### config.mk
export PLATFORM = asap7
export DESIGN_NAME = tlrb_aib_link_seq_flat
export DESIGN_NICKNAME = d
export VERILOG_FILES = /design/src/rtl/tlrb_aib_link_seq_if.sv /design/src/rtl/tlrb_aib_link_seq.sv /design/src/flat_wrapper.sv
export SDC_FILE = /design/constraint.sdc
export NUM_CORES = 1
export LEC_CHECK = 0
export BUFFER_PORTS_ARGS = -buffer_cell BUFx2_ASAP7_75t_R
export CAP_MARGIN = 20
export CORE_ASPECT_RATIO = 0.5
export CORE_MARGIN = 1
export CORE_UTILIZATION = 59
export CORNER = WC
export DETAILED_ROUTE_END_ITERATION = 10
export PLACE_DENSITY = 0.81
export SKIP_LAST_GASP = 1
export SYNTH_ARGS = -nofsm -noshare
export SYNTH_HDL_FRONTEND = slang
export SYNTH_SLANG_ARGS = --single-unit
### constraint.sdc
# times in ps, capacitances in fF
create_clock -name clk -period 810 [get_ports clk]
set_input_delay 162 -clock clk [delete_from_list [all_inputs] [get_ports clk]]
set_output_delay 162 -clock clk [all_outputs]
set_load 1 [all_outputs]
### src/rtl/tlrb_aib_link_seq_if.sv
// Purpose : reset/POR control and status bundle between the link sequencer and one TLRB AIB PHY channel.
// Latency : none, plain wires; the status lines are asynchronous to the sequencer clock.
// Backpressure: none, level signalling only. master = sequencer (drives control, reads status), slave = PHY wrapper.
interface tlrb_aib_link_seq_if;
    // control towards the PHY
    logic por_in;
    logic adap_irstb;
    logic rstn_in;
    logic adap_rstn_in;
    // status from the PHY (asynchronous)
    logic por_out;
    logic device_detect;
    logic rstn_out;
    logic adap_rstn_out;

    modport master (
        output por_in, adap_irstb, rstn_in, adap_rstn_in,
        input  por_out, device_detect, rstn_out, adap_rstn_out
    );

    modport slave (
        input  por_in, adap_irstb, rstn_in, adap_rstn_in,
        output por_out, device_detect, rstn_out, adap_rstn_out
    );
endinterface

### src/rtl/tlrb_aib_link_seq.sv
// Purpose : brings one TLRB AIB PHY channel from power-on to link-up (master or slave role), then supervises it.
// Latency : PHY status passes a 2-flop synchronizer; every output is a flop, so decisions land 3 edges after a status change.
// Backpressure: none; enable=0 returns to IDLE from any state. Optional auto-retry: `define TLRB_AIB_LINK_SEQ_RETRY_EN.
// Ports: clk/rst (sync, active high), enable, ms_nsl (1 = master), phy (interface, master modport),
//        link_up, fault (sticky), state (3b encoding), retry_cnt (0 unless auto-retry is built in).
module tlrb_aib_link_seq #(
    parameter int CNTW    = 16,
    parameter int DET_TO  = 1000,
    parameter int POR_CYC = 64,
    parameter int RST_GAP = 16,
    parameter int RSP_TO  = 1000
`ifdef TLRB_AIB_LINK_SEQ_RETRY_EN
    ,
    parameter int RETRY_CYC = 256
`endif
) (
    input  logic                       clk,
    input  logic                       rst,
    input  logic                       enable,
    input  logic                       ms_nsl,
    tlrb_aib_link_seq_if.master        phy,
    output logic                       link_up,
    output logic                       fault,
    output logic [2:0]                 state,
    output logic [3:0]                 retry_cnt
);

    typedef enum logic [2:0] {
        S_IDLE     = 3'd0,
        S_DETECT   = 3'd1,
        S_POR_HOLD = 3'd2,
        S_PHY_RST  = 3'd3,
        S_ADAP_RST = 3'd4,
        S_LINK_UP  = 3'd5,
        S_FAULT    = 3'd6
    } state_t;

    // Counter values on the last cycle of each wait window.
    localparam logic [CNTW-1:0] DET_LIM = CNTW'(DET_TO - 1);
    localparam logic [CNTW-1:0] POR_LIM = CNTW'(POR_CYC - 1);
    localparam logic [CNTW-1:0] GAP_LIM = CNTW'(RST_GAP - 1);
    localparam logic [CNTW-1:0] RSP_LIM = CNTW'(RSP_TO - 1);
`ifdef TLRB_AIB_LINK_SEQ_RETRY_EN
    localparam logic [CNTW-1:0] RTY_LIM = CNTW'(RETRY_CYC - 1);
`endif

    // Synchronizers, bit order {por_out, device_detect, rstn_out, adap_rstn_out}.
    logic [3:0] sync1;
    logic [3:0] sync2;
    logic       por_s;
    logic       det_s;
    logic       rstn_s;
    logic       adap_s;

    state_t          state_q;
    state_t          state_d;
    logic [CNTW-1:0] cnt_q;
    logic            cnt_clr;
    // PHY_RST has two phases: 0 = gap before releasing rstn_in, 1 = waiting for the remote rstn_out.
    logic            phase_q;
    logic            phase_d;

    logic por_q,   por_d;
    logic irstb_q, irstb_d;
    logic rstn_q,  rstn_d;
    logic adap_q,  adap_d;
    logic link_q,  link_d;
    logic fault_q, fault_d;
    logic [3:0] retry_q, retry_d;

    logic det_ok;
    logic link_lost;

    assign {por_s, det_s, rstn_s, adap_s} = sync2;

    // Master waits for the far side to leave POR; slave waits to see the far device.
    assign det_ok    = ms_nsl ? ~por_s : det_s;
    assign link_lost = ~rstn_s | ~adap_s | (ms_nsl ? por_s : ~det_s);

    always_ff @(posedge clk) begin
        if (rst) begin
            sync1 <= '0;
            sync2 <= '0;
        end else begin
            sync1 <= {phy.por_out, phy.device_detect, phy.rstn_out, phy.adap_rstn_out};
            sync2 <= sync1;
        end
    end

    always_comb begin
        state_d = state_q;
        phase_d = phase_q;
        cnt_clr = 1'b0;
        por_d   = por_q;
        irstb_d = irstb_q;
        rstn_d  = rstn_q;
        adap_d  = adap_q;
        link_d  = link_q;
        fault_d = fault_q;
        retry_d = retry_q;

        case (state_q)
            S_IDLE: begin
                por_d = ~ms_nsl;
                if (enable) state_d = S_DETECT;
            end
            S_DETECT: begin
                // A condition seen on the timeout cycle still wins.
                if (det_ok)                state_d = ms_nsl ? S_PHY_RST : S_POR_HOLD;
                else if (cnt_q == DET_LIM) state_d = S_FAULT;
            end
            S_POR_HOLD: begin
                if (cnt_q == POR_LIM) state_d = S_PHY_RST;
            end
            S_PHY_RST: begin
                if (!phase_q) begin
                    if (cnt_q == GAP_LIM) begin
                        phase_d = 1'b1;
                        cnt_clr = 1'b1;
                        rstn_d  = 1'b1;
                    end
                end else if (rstn_s) begin
                    state_d = S_ADAP_RST;
                end else if (cnt_q == RSP_LIM) begin
                    state_d = S_FAULT;
                end
            end
            S_ADAP_RST: begin
                if (adap_s)                state_d = S_LINK_UP;
                else if (cnt_q == RSP_LIM) state_d = S_FAULT;
            end
            S_LINK_UP: begin
                if (link_lost) state_d = S_FAULT;
            end
            S_FAULT: begin
                // Entry leaves the control lines alone for one cycle; from then on they are held in reset.
                por_d   = ~ms_nsl;
                irstb_d = 1'b0;
                rstn_d  = 1'b0;
                adap_d  = 1'b0;
`ifdef TLRB_AIB_LINK_SEQ_RETRY_EN
                if (cnt_q == RTY_LIM && retry_q != 4'hF) begin
                    state_d = S_DETECT;
                    retry_d = retry_q + 4'd1;
                end
`endif
            end
            default: state_d = S_IDLE;
        endcase

        if (!enable && state_q != S_IDLE) state_d = S_IDLE;

        // Entry actions; these override anything the per-state branch set above.
        if (state_d != state_q) begin
            cnt_clr = 1'b1;
            phase_d = 1'b0;
            case (state_d)
                S_IDLE: begin
                    por_d   = ~ms_nsl;
                    irstb_d = 1'b0;
                    rstn_d  = 1'b0;
                    adap_d  = 1'b0;
                    link_d  = 1'b0;
                    fault_d = 1'b0;
                    retry_d = 4'd0;
                end
                S_DETECT: begin
                    link_d  = 1'b0;
                    fault_d = 1'b0;
                end
                S_POR_HOLD: por_d = 1'b1;
                S_PHY_RST: begin
                    por_d   = 1'b0;
                    irstb_d = 1'b1;
                    rstn_d  = 1'b0;
                end
                S_ADAP_RST: adap_d = 1'b1;
                S_LINK_UP:  link_d = 1'b1;
                S_FAULT: begin
                    link_d  = 1'b0;
                    fault_d = 1'b1;
                end
                default: ;
            endcase
        end
    end

    always_ff @(posedge clk) begin
        if (rst) begin
            state_q <= S_IDLE;
            phase_q <= 1'b0;
            cnt_q   <= '0;
            por_q   <= ~ms_nsl;
            irstb_q <= 1'b0;
            rstn_q  <= 1'b0;
            adap_q  <= 1'b0;
            link_q  <= 1'b0;
            fault_q <= 1'b0;
            retry_q <= 4'd0;
        end else begin
            state_q <= state_d;
            phase_q <= phase_d;
            cnt_q   <= cnt_clr ? '0 : cnt_q + CNTW'(1);
            por_q   <= por_d;
            irstb_q <= irstb_d;
            rstn_q  <= rstn_d;
            adap_q  <= adap_d;
            link_q  <= link_d;
            fault_q <= fault_d;
            retry_q <= retry_d;
        end
    end

    assign phy.por_in       = por_q;
    assign phy.adap_irstb   = irstb_q;
    assign phy.rstn_in      = rstn_q;
    assign phy.adap_rstn_in = adap_q;
    assign link_up          = link_q;
    assign fault            = fault_q;
    assign state            = state_q;
    assign retry_cnt        = retry_q;

endmodule

### src/flat_wrapper.sv
// flat-port wrapper written by rule: the top's interface ports become plain ports
module tlrb_aib_link_seq_flat 
#(
    parameter int CNTW    = 16,
    parameter int DET_TO  = 1000,
    parameter int POR_CYC = 64,
    parameter int RST_GAP = 16,
    parameter int RSP_TO  = 1000

)
  (clk, rst, enable, ms_nsl, link_up, fault, state, retry_cnt, phy_por_in, phy_adap_irstb, phy_rstn_in, phy_adap_rstn_in, phy_por_out, phy_device_detect, phy_rstn_out, phy_adap_rstn_out);
  tlrb_aib_link_seq_if phy_i ();
  input  logic clk;
  input  logic rst;
  input  logic enable;
  input  logic ms_nsl;
  output logic link_up;
  output logic fault;
  output logic [2:0] state;
  output logic [3:0] retry_cnt;
  output wire logic [$bits(phy_i.por_in)-1:0] phy_por_in;
  output wire logic [$bits(phy_i.adap_irstb)-1:0] phy_adap_irstb;
  output wire logic [$bits(phy_i.rstn_in)-1:0] phy_rstn_in;
  output wire logic [$bits(phy_i.adap_rstn_in)-1:0] phy_adap_rstn_in;
  input wire logic [$bits(phy_i.por_out)-1:0] phy_por_out;
  input wire logic [$bits(phy_i.device_detect)-1:0] phy_device_detect;
  input wire logic [$bits(phy_i.rstn_out)-1:0] phy_rstn_out;
  input wire logic [$bits(phy_i.adap_rstn_out)-1:0] phy_adap_rstn_out;
  assign phy_por_in = phy_i.por_in;
  assign phy_adap_irstb = phy_i.adap_irstb;
  assign phy_rstn_in = phy_i.rstn_in;
  assign phy_adap_rstn_in = phy_i.adap_rstn_in;
  assign phy_i.por_out = phy_por_out;
  assign phy_i.device_detect = phy_device_detect;
  assign phy_i.rstn_out = phy_rstn_out;
  assign phy_i.adap_rstn_out = phy_adap_rstn_out;
  tlrb_aib_link_seq #(.CNTW(CNTW), .DET_TO(DET_TO), .POR_CYC(POR_CYC), .RST_GAP(RST_GAP), .RSP_TO(RSP_TO)) u_core (.clk(clk), .rst(rst), .enable(enable), .ms_nsl(ms_nsl), .phy(phy_i), .link_up(link_up), .fault(fault), .state(state), .retry_cnt(retry_cnt));
endmodule
==> results of run 1 <==
-- cells in the mapped netlist --
cell type  count
AOI221x1       2
OAI21x1        3
OA211x2        6
AND2x4         1
AO32x1         5
BUFx2          8
OAI22x1        1
OR5x1          2
AO31x2         4
TIELOx1        1
NAND3x1        1
OA22x2         1
XOR2x2         2
OA21x2         9
AO211x2        1
AOI211x1       3
AND3x1        23
INVx2          2
OR2x2          8
OA31x2         1
AOI21x1        2
AND4x1         4
NOR2x1        13
AO21x1         5
AND2x2        17
OR3x1         10
INVx1         18
BUFx3          3
AND4x2         1
AO33x2         1
AO221x1        2
AND5x1         4
NAND2x1       16
DFFHQNx1      34
XNOR2x2        3
OR4x1          2
-- cells by family (layout without fill, tap and decap cells) --
family,Yosys count,after routing
simple gates,102,102
compound gates,46,46
flops,34,34
buf+inv,31,44
xor+xnor,5,5
other cells,1,4
-- layer usage --
layer | vias to the layer above | GRT usage [%]
M1 | 800 | -
M7 | - | 0
M5 | 0 | 1.92
M2 | 1056 | 16.7
M3 | 119 | 15.1
M6 | 0 | 0
M4 | 17 | 3.04
-- registers in the layout, summed over array words and instances (netlist names) --
register	count
u_core.cnt_q	16
u_core.sync1	4
u_core.sync2	4
u_core.state	3
u_core.fault	1
u_core.link_up	1
u_core.phase_q	1
u_core.phy.adap_irstb	1
u_core.phy.adap_rstn_in	1
u_core.phy.por_in	1
u_core.phy.rstn_in	1
-- layout make-up --
cell class / count / area share (%)
timing repair buffer: 16 / 3.80
multi-input combinational: 153 / 53.5
inverter: 20 / 2.95
clock buffer: 8 / 3.66
sequential: 34 / 32.3
tap: 34 / 3.23
tie: 4 / 0.570
-- power breakdown --
part | total, mW | internal, mW | switching [mW]
Clock | 0.0343 | 0.0204 | 0.0139
Sequential | 0.0455 | 0.0425 | 0.00286
Combinational | 0.0289 | 0.0140 | 0.0146
-- worst min path at each step --
stage                          from               to  slack (ps)  depth (start not counted)
floorplan           u_core.sync1[0]  u_core.sync2[0]          72                          1
global placement    u_core.sync1[1]  u_core.sync2[1]          72                          1
detailed placement  u_core.sync1[1]  u_core.sync2[1]          73                          1
CTS                 u_core.sync1[0]  u_core.sync2[0]          69                          1
global route        u_core.sync1[0]  u_core.sync2[0]          69                          1
finish              u_core.sync1[0]  u_core.sync2[0]          68                          1
-- critical path, stage by stage, from the launching register on --
cell and delay, ps:
DFFHQNx1 156, NOR2x1 69, AO32x1 64, AO31x2 32, AO21x1 41, OA31x2 54, XNOR2x2 60, AND4x2 95
AND3x1 54
-- cells in the final DEF, fill, tap and decap left out, types with 3 or more instances in the layout --
cell      count
AND4x1        4
OR3x1        10
OA21x2        9
AND2x2       17
AOI211x1      3
AND5x1        4
AO32x1        5
NAND2x1      16
OR2x2         8
OA211x2       6
NOR2x1       13
AO31x2        4
AO21x1        5
DFFHQNx1     34
BUFx2        21
XNOR2x2       3
INVx1        18
TIELOx1       4
OAI21x1       3
AND3x1       23
==> results.json, run 1 <==
{
  "result_of_the_run": "finished clean",
  "worst_slew_margin_rel_pct": 47.4,
  "fin_skew_ps": 7.01,
  "maxCapViolCount": 0,
  "fmax_mhz": 1530,
  "synth_top_area_share_pct": 35.3,
  "wl_m4_um": 46,
  "core_um2": 44.6,
  "totalPowerFinal_uw": 109,
  "cts.hold.buffers_added": 0,
  "cts_resized": 0,
  "post_synth_instance_area_um2": 28.1,
  "design.final.nets": 242,
  "reg_to_reg_critical_path_startpoint": "u_core.state[0]",
  "post_layout_nonfiller_instances": 269,
  "timing.final.crit_period_ps": 652,
  "arrival_ps": 709,
  "grt_setup_unrepaired": "false",
  "top_signal_layer_used": "M5",
  "synth_top_area_cell": "DFFHQNx1",
  "synth_comb_area_leader": "simple AND/OR/NAND/NOR gates",
  "critical_path_required_ps": 867,
  "r2r_end": "u_core.cnt_q[10]",
  "syn_avg_cell_area_um2": 0.128,
  "track_usage_pct": 7.55,
  "dr.pass1.iters": 4,
  "synthAdderAreaFrac_pct": 0,
  "final.fill_count": 229,
  "path_max_fanout": 16,
  "finalSetupViolations": 0,
  "timing.final.crit_share_pct": 80.4,
  "placement.cell_area_um2": 29.6,
  "clock_path_buffers": 2,
  "worstSetupStartpoint": "u_core.state[0]",
  "fp.dieH_um": 6.88,
  "detail_route.wirelength_um": 494,
  "cts-buffers-inserted": 5,
  "io_port_bufs": 16,
  "compound_cell_area_share_of_the_yosys_netlist_pct": 22.3,
  "drive_gt1_share_pct": 34.5,
  "first_iter_violations": 69,
  "clkTransAtPathRegs_ps": 52,
  "cts_tree": "done",
  "post_drt_wl_per_cell_um": 1.84,
  "wire_length_of_the_first_global_routing_pass_um": 805,
  "worstSkewPairLatency_ps": 78,
  "worst_margin_pin_slew_ps": 168,
  "power.density_cell_area_nw_per_um2": 3540,
  "worstSetupEndpoint": "u_core.cnt_q[10]",
  "worst_ir_drop_vdd_uv": 1450,
  "detailroute.wirelength.m3_um": 242,
  "synth_seq_area_share_pct": 35.3,
  "floorplan.initialDensity_pct": 63.0,
  "grt_start_max_net_pins": 17,
  "dieWidth_um": 11.8,
  "worstSetupPathType": "register to register",
  "vias_in_the_first_global_route": 1839,
  "ys_top_cells_by_area": "DFFHQNx1, AND3x1, AND2x2",
  "post-route-worst-setup-slack_ps": 158,
  "m2_length_um": 192,
  "avgViaCountPerCell": 7.41,
  "synthesis_to_finish_area_growth_pct": 9.12,
  "final_area_um2": 30.7,
  "grt_overflow_total": 0,
  "synthesized_flop_and_latch_total": 34,
  "detailedPlace.worstSlack_ps": 160,
  "area_occupied_by_multi_input_gates_um2": 16.4,
  "cts_max_level": 2,
  "cts.repair_timing.setup_buffer_count": 0,
  "synth_cell_types": 36,
  "antenna_cells_inserted": 0,
  "hold_class": "register to register",
  "rr_worst_depth": 8,
  "timing.critical_path.from_type": "register",
  "final_antenna_net_count": 0,
  "synth.yosys.warnings": 1,
  "leakage_nw": 384,
  "yosys.area_share.xor_xnor_pct": 2.85,
  "timing.hold.ws_ps": 68.2,
  "finalHoldViolations": 0,
  "cp-end-kind": "register",
  "layout_utilization_pct": 68.8,
  "yosys.area_share.simple_pct": 33.2,
  "route.vias.total": 1992,
  "floorplan.rows": 17,
  "globalplace.congestion": 0.610,
  "fin_setup_tns_ps": 0,
  "dp.cells": 261,
  "clockRootBuffer": "BUFx2",
  "postSynthCellCount": 219,
  "final-max-slew-violation-count": 0,
  "numClockSinks": 34,
  "design.portCount": 21,
  "drc_errors": 0,
  "dp_hpwl_um": 373,
  "reg2reg_slack_ps": 158,
  "ff_latch_area_um2": 9.91,
  "area_enclosed_by_the_die_boundary_um2": 81.0
}
No activity file was read; power rests on OpenSTA's default activity.
==> run 2, diff against run 1 <==
CORE_UTILIZATION = 53   (was 59)
PLACE_DENSITY = 0.77   (was 0.81)
clock period = 560 ps   (was 810 ps; I/O delays follow)
==> run 2 against run 1 <==
- clock power up 5%
- final area up 8.7%
- clock-buffer cell count unchanged
- sequential share of layout area down 2.6 points
- global-route usage up 0.32 points
- die area up 8.7%
- critical path depth up 1
==> results.json, run 2 (synthesis results as in run 1) <==
{
  "result_of_the_run": "finished clean",
  "final_cell_mix": "BUFx2, DFFHQNx1, AND3x1",
  "vias_in_the_first_global_route": 2055,
  "hold_path_end": "u_core.sync1[2]",
  "dp.cells": 298,
  "timing.hold.ws_ps": 56.6,
  "final_antenna_net_count": 0,
  "path_max_fanout": 6,
  "reg_to_reg_critical_path_startpoint": "u_core.state[2]",
  "finalSetupViolations": 0,
  "design.final.nets": 280,
  "dr.pass1.iters": 2,
  "dieWidth_um": 12.3,
  "commonest_non_fill_non_tap_cell_in_the_layout": "BUFx2",
  "synthesis_to_finish_area_growth_pct": 18.6,
  "maxCapViolCount": 0,
  "worstHoldPathCells": 2,
  "clkTransAtPathRegs_ps": 52,
  "grt_overflow_total": 0,
  "post_layout_nonfiller_instances": 309,
  "drc_errors": 0,
  "design.portCount": 21,
  "cts.hold.buffers_added": 0,
  "fin_setup_tns_ps": 0,
  "route.vias.total": 2138,
  "power_switching_uw": 46.2,
  "largest_register_ff_count": 16,
  "first_iter_violations": 25,
  "rr_worst_depth": 9,
  "reg2reg_slack_ps": 7,
  "floorplan.initialDensity_pct": 56.4,
  "clock_path_buffers": 2,
  "avgViaCountPerCell": 6.92,
  "cts-buffers-inserted": 5,
  "cts_tree": "done",
  "worstSkewPairLatency_ps": 78,
  "wire_length_of_the_first_global_routing_pass_um": 882,
  "antenna_cells_inserted": 0,
  "drive_gt1_share_pct": 44.0,
  "timing.final.crit_period_ps": 553,
  "dp_hpwl_um": 432,
  "post_drt_wl_per_cell_um": 1.76,
  "worstSetupStartpoint": "u_core.state[2]",
  "detail_route.wirelength_um": 544,
  "timing.critical_path.from_type": "register",
  "worst_slew_margin_rel_pct": 67.6,
  "numClockSinks": 34,
  "globalplace.congestion": 0.572,
  "fin_skew_ps": 8.33,
  "io_port_bufs": 16,
  "p_sw_share_pct": 30.7,
  "fmax_mhz": 1810,
  "arrival_ps": 628,
  "area_enclosed_by_the_die_boundary_um2": 88.0,
  "final-max-slew-violation-count": 0,
  "track_usage_pct": 7.88,
  "fp.dieH_um": 7.15,
  "comb_power_share_pct": 33.7,
  "detailedPlace.worstSlack_ps": 1.09,
  "core_um2": 49.9,
  "timing.final.crit_share_pct": 98.8,
  "grt_start_max_net_pins": 17,
  "power.share.sequential_pct": 42.4,
  "clock_power_share_pct": 23.9,
  "cts_max_level": 2,
  "finalHoldViolations": 0,
  "worst_margin_pin_slew_ps": 104,
  "biggestRegsByFlops": "u_core.cnt_q x16, u_core.sync1 x4, u_core.sync2 x4",
  "min-delay-start": "phy_device_detect",
  "leakage_nw": 436,
  "hold_class": "primary input to register",
  "cp-end-kind": "register",
  "post-route-worst-setup-slack_ps": 6.94,
  "clockRootBuffer": "BUFx2",
  "power.density_cell_area_nw_per_um2": 4520,
  "floorplan.rows": 18,
  "max_flop_register": "u_core.cnt_q",
  "critical_path_required_ps": 635,
  "worstSetupPathType": "register to register",
  "internal-power_uw": 104,
  "r2r_end": "u_core.link_up",
  "worst_ir_drop_vdd_uv": 2380
}
## run 2: what timing repair did
action                                  in CTS  in global routing
setup buffers                                0                  3
endpoints found under the setup margin       0                 17
resized for setup                            0                  2
## run 2: final cells by class
class	instances	area (µm²)
clock buffers	8	0.758
fillers	264	16.5
inverters	20	0.904
multi-input cells	153	16.5
flip-flops and latches	34	9.91
well taps	36	1.05
tie cells	4	0.175
repair buffers	54	4.08
## run 2: per-layer routing
layer / routed length (µm) / track usage, %
M3: 276 / 17.1
M7: 0 / 0
M4: 47 / 3.52
M6: 0 / 0
M2: 205 / 15.5
M5: 14 / 2.19
## run 2: how the worst max path moves through the flow
stage / end / slack (ps) / depth (start not counted)
after floorplan: u_core.cnt_q[15] / -33 / 8
after global placement: u_core.cnt_q[7] / 4 / 9
after detailed placement: u_core.cnt_q[8] / 1 / 9
after CTS: u_core.cnt_q[8] / 0.7 / 8
after global routing: u_core.cnt_q[14] / -3 / 9
final: u_core.link_up / 7 / 9
## run 2: power by group through the flow
stage / Sequential (mW) / Combinational (mW) / Clock, mW
floorplan: 0.0663 / 0.0388 / 0
global placement: 0.0663 / 0.0474 / 0
detailed placement: 0.0663 / 0.0481 / 0
CTS: 0.0638 / 0.0482 / 0.0364
global route: 0.0641 / 0.0524 / 0.0380
finish: 0.0638 / 0.0508 / 0.0361
## run 2: stage by stage
step           power, mW  utilization [%]  instance area (µm²)
2_1_floorplan      0.105                -                 28.4
3_3_place_gp       0.114             64.7                 32.3
3_5_place_dp       0.114             64.7                 32.3
4_1_cts            0.148             66.3                 33.0
5_1_grt            0.155             66.9                 33.4
6_report           0.151             66.9                 33.4
## run 2: critical path, stage by stage, from the launching register on
cell,delay [ps]
DFFHQNx1,111
AND5x1,70
AND4x1,55
AO31x2,35
AO21x1,30
OA31x2,45
BUFx3,34
XNOR2x2,62
OA21x2,45
AO33x2,61
==> run 3, diff against run 2 <==
ABC_AREA = 1   (was default)
CORE_UTILIZATION = 55   (was 53)
PLACE_DENSITY = 0.79   (was 0.77)
==> run 3 against run 2 <==
- die area up 17%
- routed wire length down 0.37%
- clock-buffer cell count shrank 1
- via count is 0.51% lower
- global-route usage decreased by 0.74 points
- sequential power decreased by 2%
- synthesized cell count increased by 22%
- non-clock buffer count decreased by 17
- area after synthesis is 26% higher
- clock skew down 3.2 ps
- combinational power decreased by 4%
- critical path type unchanged
- largest cell class unchanged
==> results.json, run 3 <==
{
  "result_of_the_run": "finished clean",
  "arrival_ps": 623,
  "power_switching_uw": 53.2,
  "fmax_mhz": 1820,
  "fin_skew_ps": 5.10,
  "finalHoldViolations": 0,
  "detail_route.wirelength_um": 542,
  "dr.pass1.iters": 2,
  "worst_ir_drop_vdd_uv": 1750,
  "power.density_cell_area_nw_per_um2": 4330,
  "critical_path_required_ps": 634,
  "clockRootBuffer": "BUFx4",
  "finalSetupViolations": 0,
  "fp.dieH_um": 7.68,
  "synth_seq_area_share_pct": 27.9,
  "antenna_cells_inserted": 0,
  "leakage_nw": 522,
  "worst_margin_pin_slew_ps": 111,
  "worstHoldPathCells": 2,
  "area_enclosed_by_the_die_boundary_um2": 103,
  "cts-buffers-inserted": 5,
  "path_max_fanout": 8,
  "critical_path.max_stage_delay_ps": 137,
  "final-max-slew-violation-count": 0,
  "cp-end-kind": "register",
  "design.portCount": 21,
  "globalplace.congestion": 0.494,
  "cp_cell_sequence": "NOR2x2 > INVx3 > OA21x2 > NOR2x2 > BUFx3 > OAI21x1 > NAND2x1 > AOI21x1 > NAND2x2 > INVx4 > NAND2x2 > BUFx4f > NOR3x1",
  "io_port_bufs": 16,
  "final_area_um2": 40.3,
  "worstSkewPairLatency_ps": 81,
  "grt_setup_unrepaired": "true",
  "synth_top_area_cell": "DFFHQNx1",
  "cpMaxStageDelayCell": "DFFHQNx2",
  "maxCapViolCount": 0,
  "first_iter_violations": 12,
  "timing.final.crit_share_pct": 98.2,
  "floorplan.initialDensity_pct": 58.0,
  "numClockSinks": 34,
  "synthesized_flop_and_latch_total": 34,
  "internal-power_uw": 121,
  "drc_errors": 0,
  "rr_worst_depth": 13,
  "final_antenna_net_count": 0,
  "clock_path_buffers": 2,
  "ys_top_cells_by_area": "DFFHQNx1, NAND2x1, NOR3x2",
  "clock_power_share_pct": 36.0,
  "timing.hold.ws_ps": 57.8,
  "cts_tree": "done",
  "clkTransAtPathRegs_ps": 36,
  "synth.top_cells.by_count": "DFFHQNx1, NAND2x1, NOR2x1",
  "largest_register_ff_count": 16,
  "design.final.nets": 312,
  "synth_cell_types": 33,
  "syn_avg_cell_area_um2": 0.133,
  "timing.critical_path.from_type": "register",
  "dieWidth_um": 13.4,
  "synth_top_area_share_pct": 27.9,
  "vias_in_the_first_global_route": 2103,
  "track_usage_pct": 7.14,
  "synth.yosys.warnings": 1,
  "r2r_end": "u_core.cnt_q[5]",
  "placement.cell_area_um2": 37.9,
  "post_synth_instance_area_um2": 35.5,
  "power.share.sequential_pct": 36.0,
  "grt_overflow_total": 0,
  "max_flop_register": "u_core.cnt_q",
  "reg2reg_slack_ps": 10,
  "async_flop_share_pct": 0,
  "timing.final.crit_period_ps": 550,
  "worst_slew_margin_rel_pct": 65.4,
  "post_drt_wl_per_cell_um": 1.57,
  "cts.hold.buffers_added": 0,
  "hold_path_end": "u_core.sync1[2]",
  "floorplan.rows": 20,
  "route.vias.total": 2127,
  "cts_max_level": 2,
  "hold_class": "primary input to register",
  "synth_flop_cell": "DFFHQNx1",
  "dp_hpwl_um": 428,
  "wire_length_of_the_first_global_routing_pass_um": 927,
  "drive_gt1_share_pct": 37.7,
  "layout_utilization_pct": 65.8,
  "final_cell_mix": "NAND2x1, DFFHQNx1, BUFx2",
  "p_sw_share_pct": 30.5,
  "reg_to_reg_critical_path_startpoint": "u_core.state[1]",
  "postSynthCellCount": 267,
  "avgViaCountPerCell": 6.17,
  "worstSetupPathType": "register to register",
  "synthesis_to_finish_area_growth_pct": 13.4,
  "min-delay-start": "phy_device_detect",
  "core_um2": 61.2,
  "biggestRegsByFlops": "u_core.cnt_q x16, u_core.sync1 x4, u_core.sync2 x4",
  "grt_start_max_net_pins": 17,
  "comb_power_share_pct": 28.1
}
-- run 3: changes by cell type after synthesis, moves of 7 or more --
cell     before  now
AND3x1       23    5
AOI21x1       2   16
INVx1        18   28
NAND2x1      16   34
NAND3x1       1    8
NOR2x1       13   29
NOR3x1        0    8
NOR3x2        0   10
OAI21x1       3   17
OR2x2         8    0
OR3x1        10    1
XOR2x2        2   10
-- run 3: worst max-delay path by stage --
stage	startpoint	end	slack, ps
after floorplan	u_core.cnt_q[4]	u_core.cnt_q[0]	-19
after global placement	ms_nsl	u_core.phy.rstn_in	8
after detailed placement	ms_nsl	u_core.phy.rstn_in	2
after CTS	u_core.state[1]	u_core.cnt_q[2]	6
after global routing	u_core.state[1]	u_core.cnt_q[5]	-12
final	u_core.state[1]	u_core.cnt_q[5]	10
-- run 3: logic make-up after synthesis --
logic type	Yosys count	synth area share (%)
buffers and inverters	46	9.40
xor gates and xnor gates	13	5.91
AOI/OAI and AO/OA	47	14.6
and+or+nand+nor	126	42.1
DFF	34	27.9
other	1	0.123
-- run 3: metal layers --
metal	track usage, %	wire length [µm]	vias up
M7	0	0	-
M6	0	0	0
M5	2.13	13	0
M4	2.14	33	15
M3	14.7	266	61
M2	15.8	229	1152
M1	-	-	899
-- run 3: area by class of cell --
cell class	count	area, µm²
Clock buffer	7	1.39
Clock inverter	1	0.0729
Fill cell	291	20.9
Inverter	36	2.00
Multi-Input combinational cell	186	22.4
Sequential cell	34	9.93
Tap cell	40	1.17
Tie cell	4	0.175
Timing Repair Buffer	37	3.15
-- run 3: critical path, delay by kind of cell, from the launching register on --
kind                   cells  cell delay, ps
AO/OA/AOI/OAI              3              81
AND/OR/NAND/NOR            6             190
flip-flops                 1             137
buffers and inverters      4             128
-- run 3: power groups by stage --
stage / Clock [mW] / Combinational [mW] / Sequential, mW
floorplan: 0 / 0.0414 / 0.0644
global placement: 0 / 0.0464 / 0.0648
detailed placement: 0 / 0.0466 / 0.0649
CTS: 0.0632 / 0.0467 / 0.0627
global route: 0.0655 / 0.0514 / 0.0629
finish: 0.0629 / 0.0490 / 0.0628
-- run 3: through the flow --
step / setup WS, ps / TNS (ps) / instances / power, mW
after floorplan: -19.0 / -186 / 270 / 0.106
after global placement: 8.34 / 0 / 331 / 0.111
after detailed placement: 2.00 / 0 / 331 / 0.112
after CTS: 6.32 / 0 / 339 / 0.173
after global routing: -12.2 / -74.8 / 345 / 0.180
final: 10.2 / 0 / 345 / 0.175
-- run 3: repair_timing --
| item | CTS | global route |
|---|---|---|
| pin swaps | 0 | 2 |
| resized for setup | 1 | 9 |
| setup buffers | 0 | 6 |
| setup endpoints to repair | 5 | 18 |
